<file path="src/rtl/controle_motores.sv">
// -----------------------------------------------------------------------------
// controle_motores
//
// Drives the two traction motors and the removal arm of the robot. It takes
// level navigation commands from the sensor FSM and produces PWM enables and
// direction bits for both motors, plus the arm control.
//
// Commands are decoded with priority remover > {avancar,girar}:
//   00 PARADO, 10 FRENTE, 01 GIRO, 11 CURVA, remover -> BRACO.
//
// Ports
//   c1           in   clock
//   reset        in   synchronous active-high reset
//   avancar      in   go-forward command
//   girar        in   spin command
//   remover      in   lower the removal arm
//   mot_esq_en   out  left motor enable (PWM)
//   mot_dir_en   out  right motor enable (PWM)
//   mot_esq_fwd  out  left motor direction (1 = forward)
//   mot_dir_fwd  out  right motor direction (1 = forward)
//   braco        out  arm lowered
//   ocupado      out  commands are currently being ignored
//
// All outputs are registered. They are computed from the next-cycle state,
// PWM count and duty, so in any cycle they reflect the state held in that
// same cycle.
//
// Optional feature: define CONTROLE_SOFT_START_EN to enable soft start.
// The duty then restarts at 0 whenever a moving state is entered from
// PARADO/BRACO and climbs by one count every RAMP cycles up to DUTY. Without
// the macro the duty is the constant DUTY.
// -----------------------------------------------------------------------------
module controle_motores #(
    parameter int PWM_BITS = 4,
    parameter int DUTY     = 12,
    parameter int DWELL    = 8,
    parameter int BRAKE    = 2,
    parameter int ARM_TIME = 16,
    parameter int RAMP     = 4
) (
    input  logic c1,
    input  logic reset,
    input  logic avancar,
    input  logic girar,
    input  logic remover,
    output logic mot_esq_en,
    output logic mot_dir_en,
    output logic mot_esq_fwd,
    output logic mot_dir_fwd,
    output logic braco,
    output logic ocupado
);

    // Each counter only ever reaches its limit minus one.
    localparam int DWELL_W = (DWELL    > 1) ? $clog2(DWELL)    : 1;
    localparam int BRAKE_W = (BRAKE    > 1) ? $clog2(BRAKE)    : 1;
    localparam int ARM_W   = (ARM_TIME > 1) ? $clog2(ARM_TIME) : 1;

    localparam logic [DWELL_W-1:0]  DWELL_LAST = DWELL_W'(DWELL - 1);
    localparam logic [BRAKE_W-1:0]  BRAKE_LAST = BRAKE_W'(BRAKE - 1);
    localparam logic [ARM_W-1:0]    ARM_LAST   = ARM_W'(ARM_TIME - 1);
    localparam logic [PWM_BITS-1:0] DUTY_V     = PWM_BITS'(DUTY);

`ifdef CONTROLE_SOFT_START_EN
    localparam int RAMP_W = (RAMP > 1) ? $clog2(RAMP) : 1;
    localparam logic [RAMP_W-1:0]   RAMP_LAST  = RAMP_W'(RAMP - 1);
    localparam logic [PWM_BITS-1:0] DUTY_INIT  = '0;
`else
    localparam logic [PWM_BITS-1:0] DUTY_INIT  = DUTY_V;
`endif

    typedef enum logic [2:0] {
        S_PARADO,
        S_FRENTE,
        S_GIRO,
        S_CURVA,
        S_FREIO,
        S_BRACO
    } state_t;

    state_t               state, state_next, cmd;
    logic [PWM_BITS-1:0]  pwm, pwm_next;
    logic [PWM_BITS-1:0]  duty_cur, duty_next;
    logic [DWELL_W-1:0]   dwell, dwell_next;
    logic [BRAKE_W-1:0]   brake, brake_next;
    logic [ARM_W-1:0]     arm, arm_next;
`ifdef CONTROLE_SOFT_START_EN
    logic [RAMP_W-1:0]    ramp, ramp_next;
`endif
    logic                 dwell_done, entering;
    logic                 pwm_on_n, half_on_n;
    logic                 esq_en_n, dir_en_n, esq_fwd_n, dir_fwd_n;
    logic                 braco_n, ocupado_n;

    function automatic logic is_moving(input state_t s);
        return (s == S_FRENTE) || (s == S_GIRO) || (s == S_CURVA);
    endfunction

    // The left motor reverses between GIRO and FRENTE/CURVA; only those
    // transitions need the braking pause.
    function automatic logic needs_brake(input state_t from, input state_t to);
        return ((from == S_GIRO) && ((to == S_FRENTE) || (to == S_CURVA))) ||
               (((from == S_FRENTE) || (from == S_CURVA)) && (to == S_GIRO));
    endfunction

    // -------------------------------------------------------------------------
    // State and counter registers
    // -------------------------------------------------------------------------
    always_ff @(posedge c1) begin
        if (reset) begin
            state       <= S_PARADO;
            pwm         <= '0;
            duty_cur    <= DUTY_INIT;
            dwell       <= '0;
            brake       <= '0;
            arm         <= '0;
`ifdef CONTROLE_SOFT_START_EN
            ramp        <= '0;
`endif
            mot_esq_en  <= 1'b0;
            mot_dir_en  <= 1'b0;
            mot_esq_fwd <= 1'b0;
            mot_dir_fwd <= 1'b0;
            braco       <= 1'b0;
            ocupado     <= 1'b0;
        end else begin
            state       <= state_next;
            pwm         <= pwm_next;
            duty_cur    <= duty_next;
            dwell       <= dwell_next;
            brake       <= brake_next;
            arm         <= arm_next;
`ifdef CONTROLE_SOFT_START_EN
            ramp        <= ramp_next;
`endif
            mot_esq_en  <= esq_en_n;
            mot_dir_en  <= dir_en_n;
            mot_esq_fwd <= esq_fwd_n;
            mot_dir_fwd <= dir_fwd_n;
            braco       <= braco_n;
            ocupado     <= ocupado_n;
        end
    end

    // -------------------------------------------------------------------------
    // Next state, counters and outputs
    // -------------------------------------------------------------------------
    always_comb begin
        // Command decode; commands are plain levels, nothing is latched, so a
        // change that reverts before it is accepted leaves no trace.
        cmd = S_PARADO;
        if (remover) begin
            cmd = S_BRACO;
        end else begin
            case ({avancar, girar})
                2'b10:   cmd = S_FRENTE;
                2'b01:   cmd = S_GIRO;
                2'b11:   cmd = S_CURVA;
                default: cmd = S_PARADO;
            endcase
        end

        dwell_done = (dwell == DWELL_LAST);

        state_next = state;
        case (state)
            S_PARADO: state_next = cmd;
            S_FRENTE, S_GIRO, S_CURVA: begin
                if ((cmd != state) && dwell_done)
                    state_next = needs_brake(state, cmd) ? S_FREIO : cmd;
            end
            // Leave with whatever is commanded on the last braking cycle.
            S_FREIO: if (brake == BRAKE_LAST) state_next = cmd;
            // The arm always returns through at least one PARADO cycle, which
            // keeps a held remover from retriggering back to back.
            S_BRACO: if (arm == ARM_LAST) state_next = S_PARADO;
            default: state_next = S_PARADO;
        endcase

        entering = (state_next != state);

        dwell_next = entering ? '0 : (dwell_done ? dwell : dwell + 1'b1);
        brake_next = (entering || (state != S_FREIO)) ? '0 : brake + 1'b1;
        arm_next   = (entering || (state != S_BRACO)) ? '0 : arm + 1'b1;
        pwm_next   = pwm + 1'b1;

`ifdef CONTROLE_SOFT_START_EN
        duty_next = duty_cur;
        ramp_next = ramp;
        if (is_moving(state_next) && ((state == S_PARADO) || (state == S_BRACO))) begin
            duty_next = '0;
            ramp_next = '0;
        end else if (is_moving(state)) begin
            // Ramp only while moving; FREIO holds the duty reached so far.
            if (ramp == RAMP_LAST) begin
                ramp_next = '0;
                if (duty_cur < DUTY_V)
                    duty_next = duty_cur + 1'b1;
            end else begin
                ramp_next = ramp + 1'b1;
            end
        end
`else
        duty_next = DUTY_V;
`endif

        pwm_on_n  = (pwm_next < duty_next);
        half_on_n = (pwm_next < (duty_next >> 1));

        // Directions hold when the motors are off.
        esq_en_n  = 1'b0;
        dir_en_n  = 1'b0;
        esq_fwd_n = mot_esq_fwd;
        dir_fwd_n = mot_dir_fwd;
        case (state_next)
            S_FRENTE: begin
                esq_en_n  = pwm_on_n;
                dir_en_n  = pwm_on_n;
                esq_fwd_n = 1'b1;
                dir_fwd_n = 1'b1;
            end
            S_GIRO: begin
                esq_en_n  = pwm_on_n;
                dir_en_n  = pwm_on_n;
                esq_fwd_n = 1'b0;
                dir_fwd_n = 1'b1;
            end
            S_CURVA: begin
                // Inner (left) wheel at half duty.
                esq_en_n  = half_on_n;
                dir_en_n  = pwm_on_n;
                esq_fwd_n = 1'b1;
                dir_fwd_n = 1'b1;
            end
            default: begin
                esq_en_n = 1'b0;
                dir_en_n = 1'b0;
            end
        endcase

        braco_n   = (state_next == S_BRACO);
        ocupado_n = (state_next == S_FREIO) || (state_next == S_BRACO) ||
                    (is_moving(state_next) && (dwell_next != DWELL_LAST));
    end

endmodule

</file>
<file path="config.mk">
export PLATFORM = ihp-sg13g2
export DESIGN_NAME = controle_motores
export DESIGN_NICKNAME = d
export VERILOG_FILES = /design/src/rtl/controle_motores.sv
export SDC_FILE = /design/constraint.sdc
export NUM_CORES = 1
export LEC_CHECK = 0
export BUFFER_PORTS_ARGS = -buffer_cell sg13g2_buf_2
export CAP_MARGIN = 40
export CORE_UTILIZATION = 50
export DETAILED_ROUTE_END_ITERATION = 8
export PLACE_DENSITY = 0.67
export REMOVE_ABC_BUFFERS = 1
export SKIP_LAST_GASP = 1
export SYNTH_ARGS = -nofsm -noshare
export SYNTH_HDL_FRONTEND = slang
export SYNTH_SLANG_ARGS = --single-unit
</file>
<file path="constraint.sdc">
create_clock -name c1 -period 1.8 [get_ports c1]
set_input_delay 0.09 -clock c1 [delete_from_list [all_inputs] [get_ports c1]]
set_output_delay 0.09 -clock c1 [all_outputs]
set_load 0.01 [all_outputs]
</file>
==> out/results.ini, run 1 <==
[floorplan]
die_w_um = 102
start_util_pct = 53.0
die_h_um = 102
tap_cells = 0
num_io_pins = 11
fp.coreArea_um2 = 4290
dieArea_um2 = 10500
fp-row-count = 17

[hold_path]
min_path_cells = 2
hp-class = primary input to register
hp-start = reset

[route]
dr.pass1.iters = 4
drc = 0
routed_wl_um = 3610
metal3WireLength_um = 1450
routedWlPerCell_um = 19.8
detail-route-antenna-nets = 0
viasPerCell = 5.95
wl_metal2_um = 2090
routed-wl-metal4_um = 65
vias = 1083
first_iter_violations = 64

[clock_tree]
cts_buffer_depth = 2
postCtsSetupBuffers = 0
cts-buffers-inserted = 5
cts_root_buf = buf_2
numClockSinks = 21
postCtsHoldBufs = 0
cts_resized = 0
insertion_delay_ns = 0.20
cts_tree = built
htree_levels = 2
clkSlewWorstSetupHoldPaths_ns = 0.06

[status]
status = completed

[logic_synthesis]
ys_warn_count = 1
synth-main-ff-cell = dfrbpq_1
yosysSeqAreaShare_pct = 45.3
syn_inst = 145
synth_area_um2 = 2270
ys_types = 29
avgSynthCellArea_um2 = 15.7
synth_seq_cells = 21

[setup_path]
critical_path_arrival_ns = 1.58
crit_path_top_delay_cell = nand3_1
worstSetupPathType = register to register
r2r-start = dwell[0]$_SDFF_PP0_
crit_chain = nand3_1, nor4_2, a21o_1, mux2_1, a221oi_1, and3_1
crit_fanout = 6
start_kind = register
critical_path.startpoint = dwell[0]$_SDFF_PP0_
end_kind = register
slowest_delay_ns = 0.24
cp.required_ns = 1.88
r2r_cells = 6

[sta]
fin_crit_sh_pct = 83.7
setup_tns_ns = 0
skew_ns = 0.00741
rsz0062_at_grt = no
min_period_ns = 1.51
report.final.slew_viol_count = 0
drv_fanout = 0
hold_viol = 0
max_slew_margin_pct = 88.0
holdWs_ns = 0.0636
setup_viol = 0
timing.fmax_mhz = 664
worst_pin_slew_ns = 0.302

[finish]
drive_above_1_share_pct = 11.0
diodes = 0
final_util_pct = 58.5
nets = 186
syn_to_final_growth_pct = 10.4

[global_routing]
gr-total-overflow = 0
grtUsageTotal_pct = 5.31
grt_max_degree = 8
grt_pass1_vias = 1092
grt_pass1_wl_um = 6190
antenna_found_initial = 0

[place]
hpwl_um = 2850
port-buffer-count = 10
routabilityCongestion = 0.451

[power_and_ir_drop]
intPower_mw = 0.855
p_seq_share_pct = 65.1
ir_worst_vdd_mv = 2.88
p_sw_share_pct = 22.9
p_comb_share_pct = 20.5
cellLeakagePower_nw = 113
p_clk_share_pct = 14.4
p_per_area_nw_per_um2 = 442
p_sw_mw = 0.254

[flow_run]
cap_violations = 0

-- cell usage in the layout (no fill, tap or decap), types with 3 or more instances in the layout --
| master | Yosys | routed |
|---|---|---|
| nor2_1 | 22 | 22 |
| dfrbpq_1 | 21 | 21 |
| tiehi | 1 | 21 |
| buf_2 | 0 | 15 |
| a21oi_1 | 11 | 11 |
| inv_1 | 7 | 10 |
| nand3_1 | 9 | 9 |
| nand4_1 | 9 | 9 |
| nand2_1 | 7 | 7 |
| nor2b_1 | 6 | 6 |
| xnor2_1 | 6 | 6 |
| o21ai_1 | 6 | 6 |
| and3_1 | 5 | 5 |
| and2_1 | 5 | 5 |
| buf_1 | 1 | 5 |
| nor3_1 | 4 | 4 |
| a22oi_1 | 3 | 3 |
| mux2_1 | 3 | 3 |
-- flip-flops by register name, summed over array words and instances (netlist names), 3 cells and up --
| name | count |
|---|---|
| dwell | 3 |
| arm | 4 |
| pwm | 4 |
| state | 3 |
-- worst paths after layout --
kind                              end  slack (ns)
max               dwell[0]$_SDFF_PP0_        0.29
min          mot_dir_fwd$_SDFFE_PP0P_        0.06
max reg2reg       dwell[0]$_SDFF_PP0_        0.29
min reg2reg  mot_dir_fwd$_SDFFE_PP0P_        0.30
-- Yosys cell counts (all sizes together), types with 3 or more instances --
| library cell | count | area share, % |
|---|---|---|
| nand3 | 9 | 3.6 |
| nor2b | 6 | 2.4 |
| o21ai | 6 | 2.4 |
| mux2 | 3 | 2.4 |
| buf | 6 | 4.3 |
| and2 | 5 | 2.0 |
| dfrbpq | 21 | 45 |
| xnor2 | 6 | 3.8 |
| nand4 | 9 | 4.3 |
| and3 | 5 | 2.8 |
| a21oi | 11 | 4.4 |
| inv | 8 | 2.2 |
| nor2 | 22 | 7.0 |
| a22oi | 3 | 1.4 |
| nor3 | 4 | 1.6 |
| nand2 | 7 | 2.2 |
-- layer usage --
metal   track usage (%)  up-vias  share of wire (%)
Metal1                -      572                  -
Metal2             14.7      494                 58
Metal3             7.54       17                 40
Metal4                0        0                1.8
Metal5                0        -                  0
-- final cells by class --
class                   count  area, um^2
flip-flops and latches     21        1030
inverters                   8        49.0
repair buffers             15         127
clock inverters             3        16.3
tie cells                  21         152
clock buffers               5        45.4
multi-input cells         109        1090
fillers                   267        1780
-- kinds of logic after synthesis --
family                 count (synthesis)  share of synthesized area, %
XOR/XNOR                               7                          4.47
buffers and inverters                 14                          6.47
AND/OR/NAND/NOR                       76                          31.0
other                                  1                         0.320
AO/OA/AOI/OAI                         23                          10.1
multiplexers                           3                          2.40
flip-flops                            21                          45.3
-- worst max-delay path, delay by kind of cell, from the launching register on --
kind	cells	cell delay, ns
AND/OR/NAND/NOR	3	0.60
AO/OA/AOI/OAI	2	0.39
flip-flops	1	0.23
multiplexers	1	0.19
-- stage by stage --
stage               setup WS, ns  instance area (um^2)  instances  power, mW
floorplan                  0.501                  2320        159      0.886
global placement           0.391                  2450        174      0.953
detailed placement         0.324                  2450        174      0.960
CTS                        0.300                  2510        182       1.11
global route               0.118                  2510        182       1.17
finish                     0.293                  2510        182       1.11
-- power by group through the flow --
stage	sequential [mW]	combinational [mW]	clock [mW]
finish	0.722	0.227	0.160
global route	0.725	0.256	0.188
CTS	0.722	0.227	0.166
detailed placement	0.733	0.227	0
global placement	0.732	0.221	0
floorplan	0.739	0.147	0
(Power assumes the default switching activity.)
==> inputs of run 2 (changes only) <==
==> constraint.sdc (replaced) <==
create_clock -name c1 -period 1.55 [get_ports c1]
set_input_delay 0.0775 -clock c1 [delete_from_list [all_inputs] [get_ports c1]]
set_output_delay 0.0775 -clock c1 [all_outputs]
set_load 0.01 [all_outputs]
==> run 2 against run 1 <==
Compared with the run above: clock-buffer cell count unchanged; non-clock buffer count grew 1; design area increased by 0.29%; first-iteration DRC count increased by 13%; largest cell class unchanged; highest routed layer is now Metal5; clock skew down 0.0032 ns.
==> out/results.ini, run 2 (synthesis results as in run 1) <==
[sta]
drv_fanout = 0
skew_ns = 0.00421
rsz0062_at_grt = no
worst_pin_slew_ns = 0.282
max_slew_margin_pct = 88.7
setup_tns_ns = 0
holdWs_ns = 0.0481
report.final.slew_viol_count = 0
hold_viol = 0
min_period_ns = 1.39
setup_viol = 0
fin_crit_sh_pct = 89.5
timing.fmax_mhz = 721
finalWorstSetupSlack_ns = 0.163

[floorplan]
die_w_um = 102
fp-row-count = 17
start_util_pct = 53.0
die_h_um = 102
fp.coreArea_um2 = 4290
num_io_pins = 11
dieArea_um2 = 10500
tap_cells = 0

[finish]
syn_to_final_growth_pct = 10.7
reg_top3 = arm x4, pwm x4
n_fill_cell = 255
final_util_pct = 58.7
drive_above_1_share_pct = 10.9
nets = 187
fin_cells = 183
most-common-layout-cells = 22 x nor2_1, 21 x dfrbpq_1, 21 x tiehi
final_common_cell = nor2_1
diodes = 0
final_cell_area_um2 = 2510

[clock_tree]
cts_root_buf = buf_2
insertion_delay_ns = 0.19
numClockSinks = 21
cts_buffer_depth = 2
postCtsHoldBufs = 0
postCtsSetupBuffers = 0
cts_tree = built
cts_resized = 0
clkSlewWorstSetupHoldPaths_ns = 0.06
htree_levels = 2
cts-buffers-inserted = 5

[setup_path]
crit_chain = buf_1, inv_1, a21oi_1, nor2_1, or4_2, a221oi_1, and3_1
worstSetupPathType = register to register
start_kind = register
end_kind = register
slowest_delay_ns = 0.26
crit_path_top_delay_cell = dfrbpq_1
cp.required_ns = 1.62
critical_path_arrival_ns = 1.46
crit_fanout = 6

[power_and_ir_drop]
p_per_area_nw_per_um2 = 509
power.total_mw = 1.28
p_sw_share_pct = 22.4
cellLeakagePower_nw = 116
p_clk_share_pct = 14.3
p_sw_mw = 0.287
ir_worst_vdd_mv = 4.15
p_comb_share_pct = 20.0
p_seq_share_pct = 65.7
intPower_mw = 0.994

[place]
pre_cts_slack_ns = 0.191
hpwl_um = 2760
routabilityCongestion = 0.454
dpl_cell_area_um2 = 2450
dp_cells = 175
port-buffer-count = 10

[route]
dr.pass1.iters = 4
routed_wl_um = 3460
detail-route-antenna-nets = 0
first_iter_violations = 72
routedWlPerCell_um = 18.9
vias = 1070
drc = 0
viasPerCell = 5.85

[global_routing]
grt_max_degree = 9
grt_pass1_vias = 1044
grt_pass1_wl_um = 6000
grtUsageTotal_pct = 5.08
gr-total-overflow = 0
antenna_found_initial = 0

[flow_run]
cap_violations = 0

[status]
status = completed

[hold_path]
hp-class = primary input to register

## run 2: changes by cell type in the layout (fill, tap and decap cells not counted), sizes merged
cell / previous run / this run
buf: 20 / 21
## run 2: critical path, delay by kind of cell, from the launching register on
| kind | cells | cell delay (ns) |
|---|---|---|
| AND/OR/NAND/NOR | 3 | 0.45 |
| AO/OA/AOI/OAI | 2 | 0.33 |
| buffers and inverters | 2 | 0.22 |
| flip-flops | 1 | 0.26 |
## run 2: layout make-up
| type | count | area [um^2] | share of cell area, % |
|---|---|---|---|
| Inverter | 8 | 49.0 | 1.95 |
| Clock inverter | 3 | 16.3 | 0.649 |
| Clock buffer | 5 | 45.4 | 1.80 |
| Sequential cell | 21 | 1030 | 40.9 |
| Multi-Input combinational cell | 109 | 1090 | 43.3 |
| Tie cell | 21 | 152 | 6.06 |
| Timing Repair Buffer | 16 | 134 | 5.34 |
## run 2: final timing paths
check	to	startpoint	cells after the start	slack (ns)
worst min register to register	arm[3]$_SDFF_PP0_	arm[3]$_SDFF_PP0_	2	0.30
worst min-delay path	mot_esq_fwd$_SDFFE_PP0P_	reset	2	0.05
worst max register to register	dwell[0]$_SDFF_PP0_	state[1]$_SDFF_PP0_	7	0.16
worst max-delay path	dwell[0]$_SDFF_PP0_	state[1]$_SDFF_PP0_	7	0.16
## run 2: power by group through the flow
stage,registers (mW),clock network [mW],logic [mW]
2_1_floorplan,0.858,0,0.171
3_3_place_gp,0.852,0,0.254
3_5_place_dp,0.855,0,0.254
4_1_cts,0.841,0.193,0.256
5_1_grt,0.846,0.214,0.290
6_report,0.842,0.183,0.256
## run 2: per-layer routing
layer	wire length (um)	vias up	global-route usage [%]
Metal4	73	2	0
Metal3	1380	30	7.23
Metal5	6	-	0
Metal2	2000	464	14.0
Metal1	-	574	-
==> inputs of run 3 (changes only) <==
--- a/config.mk
+++ b/config.mk
@@ -5,6 +5,7 @@
 export SDC_FILE = /design/constraint.sdc
 export NUM_CORES = 1
 export LEC_CHECK = 0
+export ABC_AREA = 1
 export BUFFER_PORTS_ARGS = -buffer_cell sg13g2_buf_2
 export CAP_MARGIN = 40
 export CORE_UTILIZATION = 50
==> run 3 against run 2 <==
Compared with the run above: fmax hardly changed; total power fell by 2.0%; worst hold slack improved by 0.013 ns; critical endpoint is now mot_dir_fwd$_SDFFE_PP0P_; largest cell class is now registers; highest routed layer unchanged.
==> out/results.ini, run 3 <==
[floorplan]
die_h_um = 100
num_io_pins = 11
die_w_um = 100
fp-row-count = 16
dieArea_um2 = 9990
fp.coreArea_um2 = 3890
start_util_pct = 54.2
tap_cells = 0

[route]
first_iter_violations = 41
viasPerCell = 5.30
vias = 992
drc = 0
dr.pass1.iters = 4
detail-route-antenna-nets = 0
routedWlPerCell_um = 16.8
routed_wl_um = 3150

[logic_synthesis]
yosysSeqAreaShare_pct = 48.8
ys_types = 24
synth-main-ff-cell = dfrbpq_1
synth_seq_cells = 21
avgSynthCellArea_um2 = 14.1
synth_common_cells = 25 x nand2_1, 24 x nor2_1, 21 x dfrbpq_1, 19 x inv_1, 13 x nand3_1
synth_area_leaders = dfrbpq_1 49%, nand2_1 8.6%, nor2_1 8.3%
synth_area_um2 = 2110
ys_warn_count = 1
synth.largest_area_cell = dfrbpq_1
syn_inst = 150
yosysMostFrequentCell = nand2_1
yosysTopAreaCellShare_pct = 48.8

[setup_path]
crit_fanout = 8
crit_buf_inv = 0
crit_chain = xor2_1, nor2_2, nand3_1, nand4_1, nand3_1, a21oi_2, nor2_2, a21o_1
worstSetupPathType = register to register
end_kind = register
crit_path_top_delay_cell = dfrbpq_1
start_kind = register
slowest_delay_ns = 0.26
critical_path_arrival_ns = 1.47
crit_family = simple AND/OR/NAND/NOR gates
cp.required_ns = 1.63

[place]
dpl_cell_area_um2 = 2320
pre_cts_slack_ns = 0.193
routabilityCongestion = 0.456
hpwl_um = 2600
port-buffer-count = 10

[sta]
rsz0062_at_grt = no
skew_ns = 0.00658
setup_tns_ns = 0
setup_viol = 0
finalWorstSetupSlack_ns = 0.163
drv_fanout = 0
fin_crit_sh_pct = 89.5
min_period_ns = 1.39
report.final.slew_viol_count = 0
worst_pin_slew_ns = 0.236
max_slew_margin_pct = 90.6
hold_viol = 0
timing.fmax_mhz = 721

[clock_tree]
numClockSinks = 21
clkSlewWorstSetupHoldPaths_ns = 0.07
cts_tree = built
cts-buffers-inserted = 5
cts_root_buf = buf_2
cts_buffer_depth = 2
htree_levels = 2
postCtsHoldBufs = 0
cts_resized = 0
insertion_delay_ns = 0.19
postCtsSetupBuffers = 0

[finish]
final_common_cell = nand2_1
drive_above_1_share_pct = 13.4
nets = 191
diodes = 0
most-common-layout-cells = 25 x nand2_1, 24 x nor2_1, 22 x inv_1
syn_to_final_growth_pct = 12.6
final_cell_area_um2 = 2380
reg_top3 = arm x4, pwm x4
n_fill_cell = 234

[global_routing]
grt_max_degree = 9
grtUsageTotal_pct = 4.89
use_metal2_pct = 11.7
grt_pass1_vias = 1003
metal3_usage_pct = 8.21
grt_pass1_wl_um = 5290
gr-total-overflow = 0
antenna_found_initial = 0
grt_busiest_layer = Metal2
grtUsagemetal4_pct = 0

[power_and_ir_drop]
p_per_area_nw_per_um2 = 528
ir_worst_vdd_mv = 3.27
cellLeakagePower_nw = 96.8

[flow_run]
cap_violations = 0

[hold_path]
hp-class = primary input to register

[status]
status = completed

-- run 3: path summary, 6_finish.rpt --
check                      start                        to  slack, ns  cells after the start
max          state[2]$_SDFF_PP0_  mot_dir_fwd$_SDFFE_PP0P_       0.16                      8
max reg2reg  state[2]$_SDFF_PP0_  mot_dir_fwd$_SDFFE_PP0P_       0.16                      8
min reg2reg    arm[0]$_SDFF_PP0_         arm[0]$_SDFF_PP0_       0.28                      1
min                        reset         pwm[0]$_SDFF_PP0_       0.06                      2
-- run 3: report_power, final --
group / switching [mW] / internal [mW] / total [mW]
Clock: 0.113 / 0.0702 / 0.183
Combinational: 0.150 / 0.0859 / 0.236
Sequential: 0.0244 / 0.812 / 0.836
Total: 0.287 / 0.968 / 1.25
-- run 3: area by class of cell --
cell class,count,area [um^2],share of cell area (%)
clock buffer,5,45.4,1.91
clock inverter,3,16.3,0.687
multi-input combinational,104,907,38.2
sequential,21,1030,43.3
timing repair buffer,11,98.0,4.12
tie,21,152,6.41
inverter,22,129,5.42
-- run 3: cells by family (layout without fill, tap and decap cells) --
kind of cell           after synthesis  in the layout  synth area share (%)
flip-flops                          21             21                  48.8
XOR/XNOR                             3              3                  2.06
buffers and inverters               24             41                  7.91
AO/OA/AOI/OAI                       12             12                  5.85
other                                1             21                 0.344
AND/OR/NAND/NOR                     89             89                  35.1
-- run 3: through the flow --
stage          instances  power (mW)  hold slack, ns  util, %
2_1_floorplan        168        1.01           0.130        -
3_3_place_gp         179        1.08           0.256     59.5
3_5_place_dp         179        1.09           0.261     59.5
4_1_cts              187        1.26          0.0547     61.1
5_1_grt              187        1.32          0.0473     61.1
6_report             187        1.25          0.0612     61.1
-- run 3: routing by layer --
layer / up-vias / routed length [um]
Metal5: - / 7
Metal3: 20 / 1340
Metal4: 2 / 79
Metal1: 541 / -
Metal2: 429 / 1720
-- run 3: worst register-to-register path, delay by kind of cell, from the launching register on --
family	cells	stage delay, ns
and+or+nand+nor	5	0.60
AOI/OAI and AO/OA	2	0.28
DFF	1	0.26
xor gates and xnor gates	1	0.14
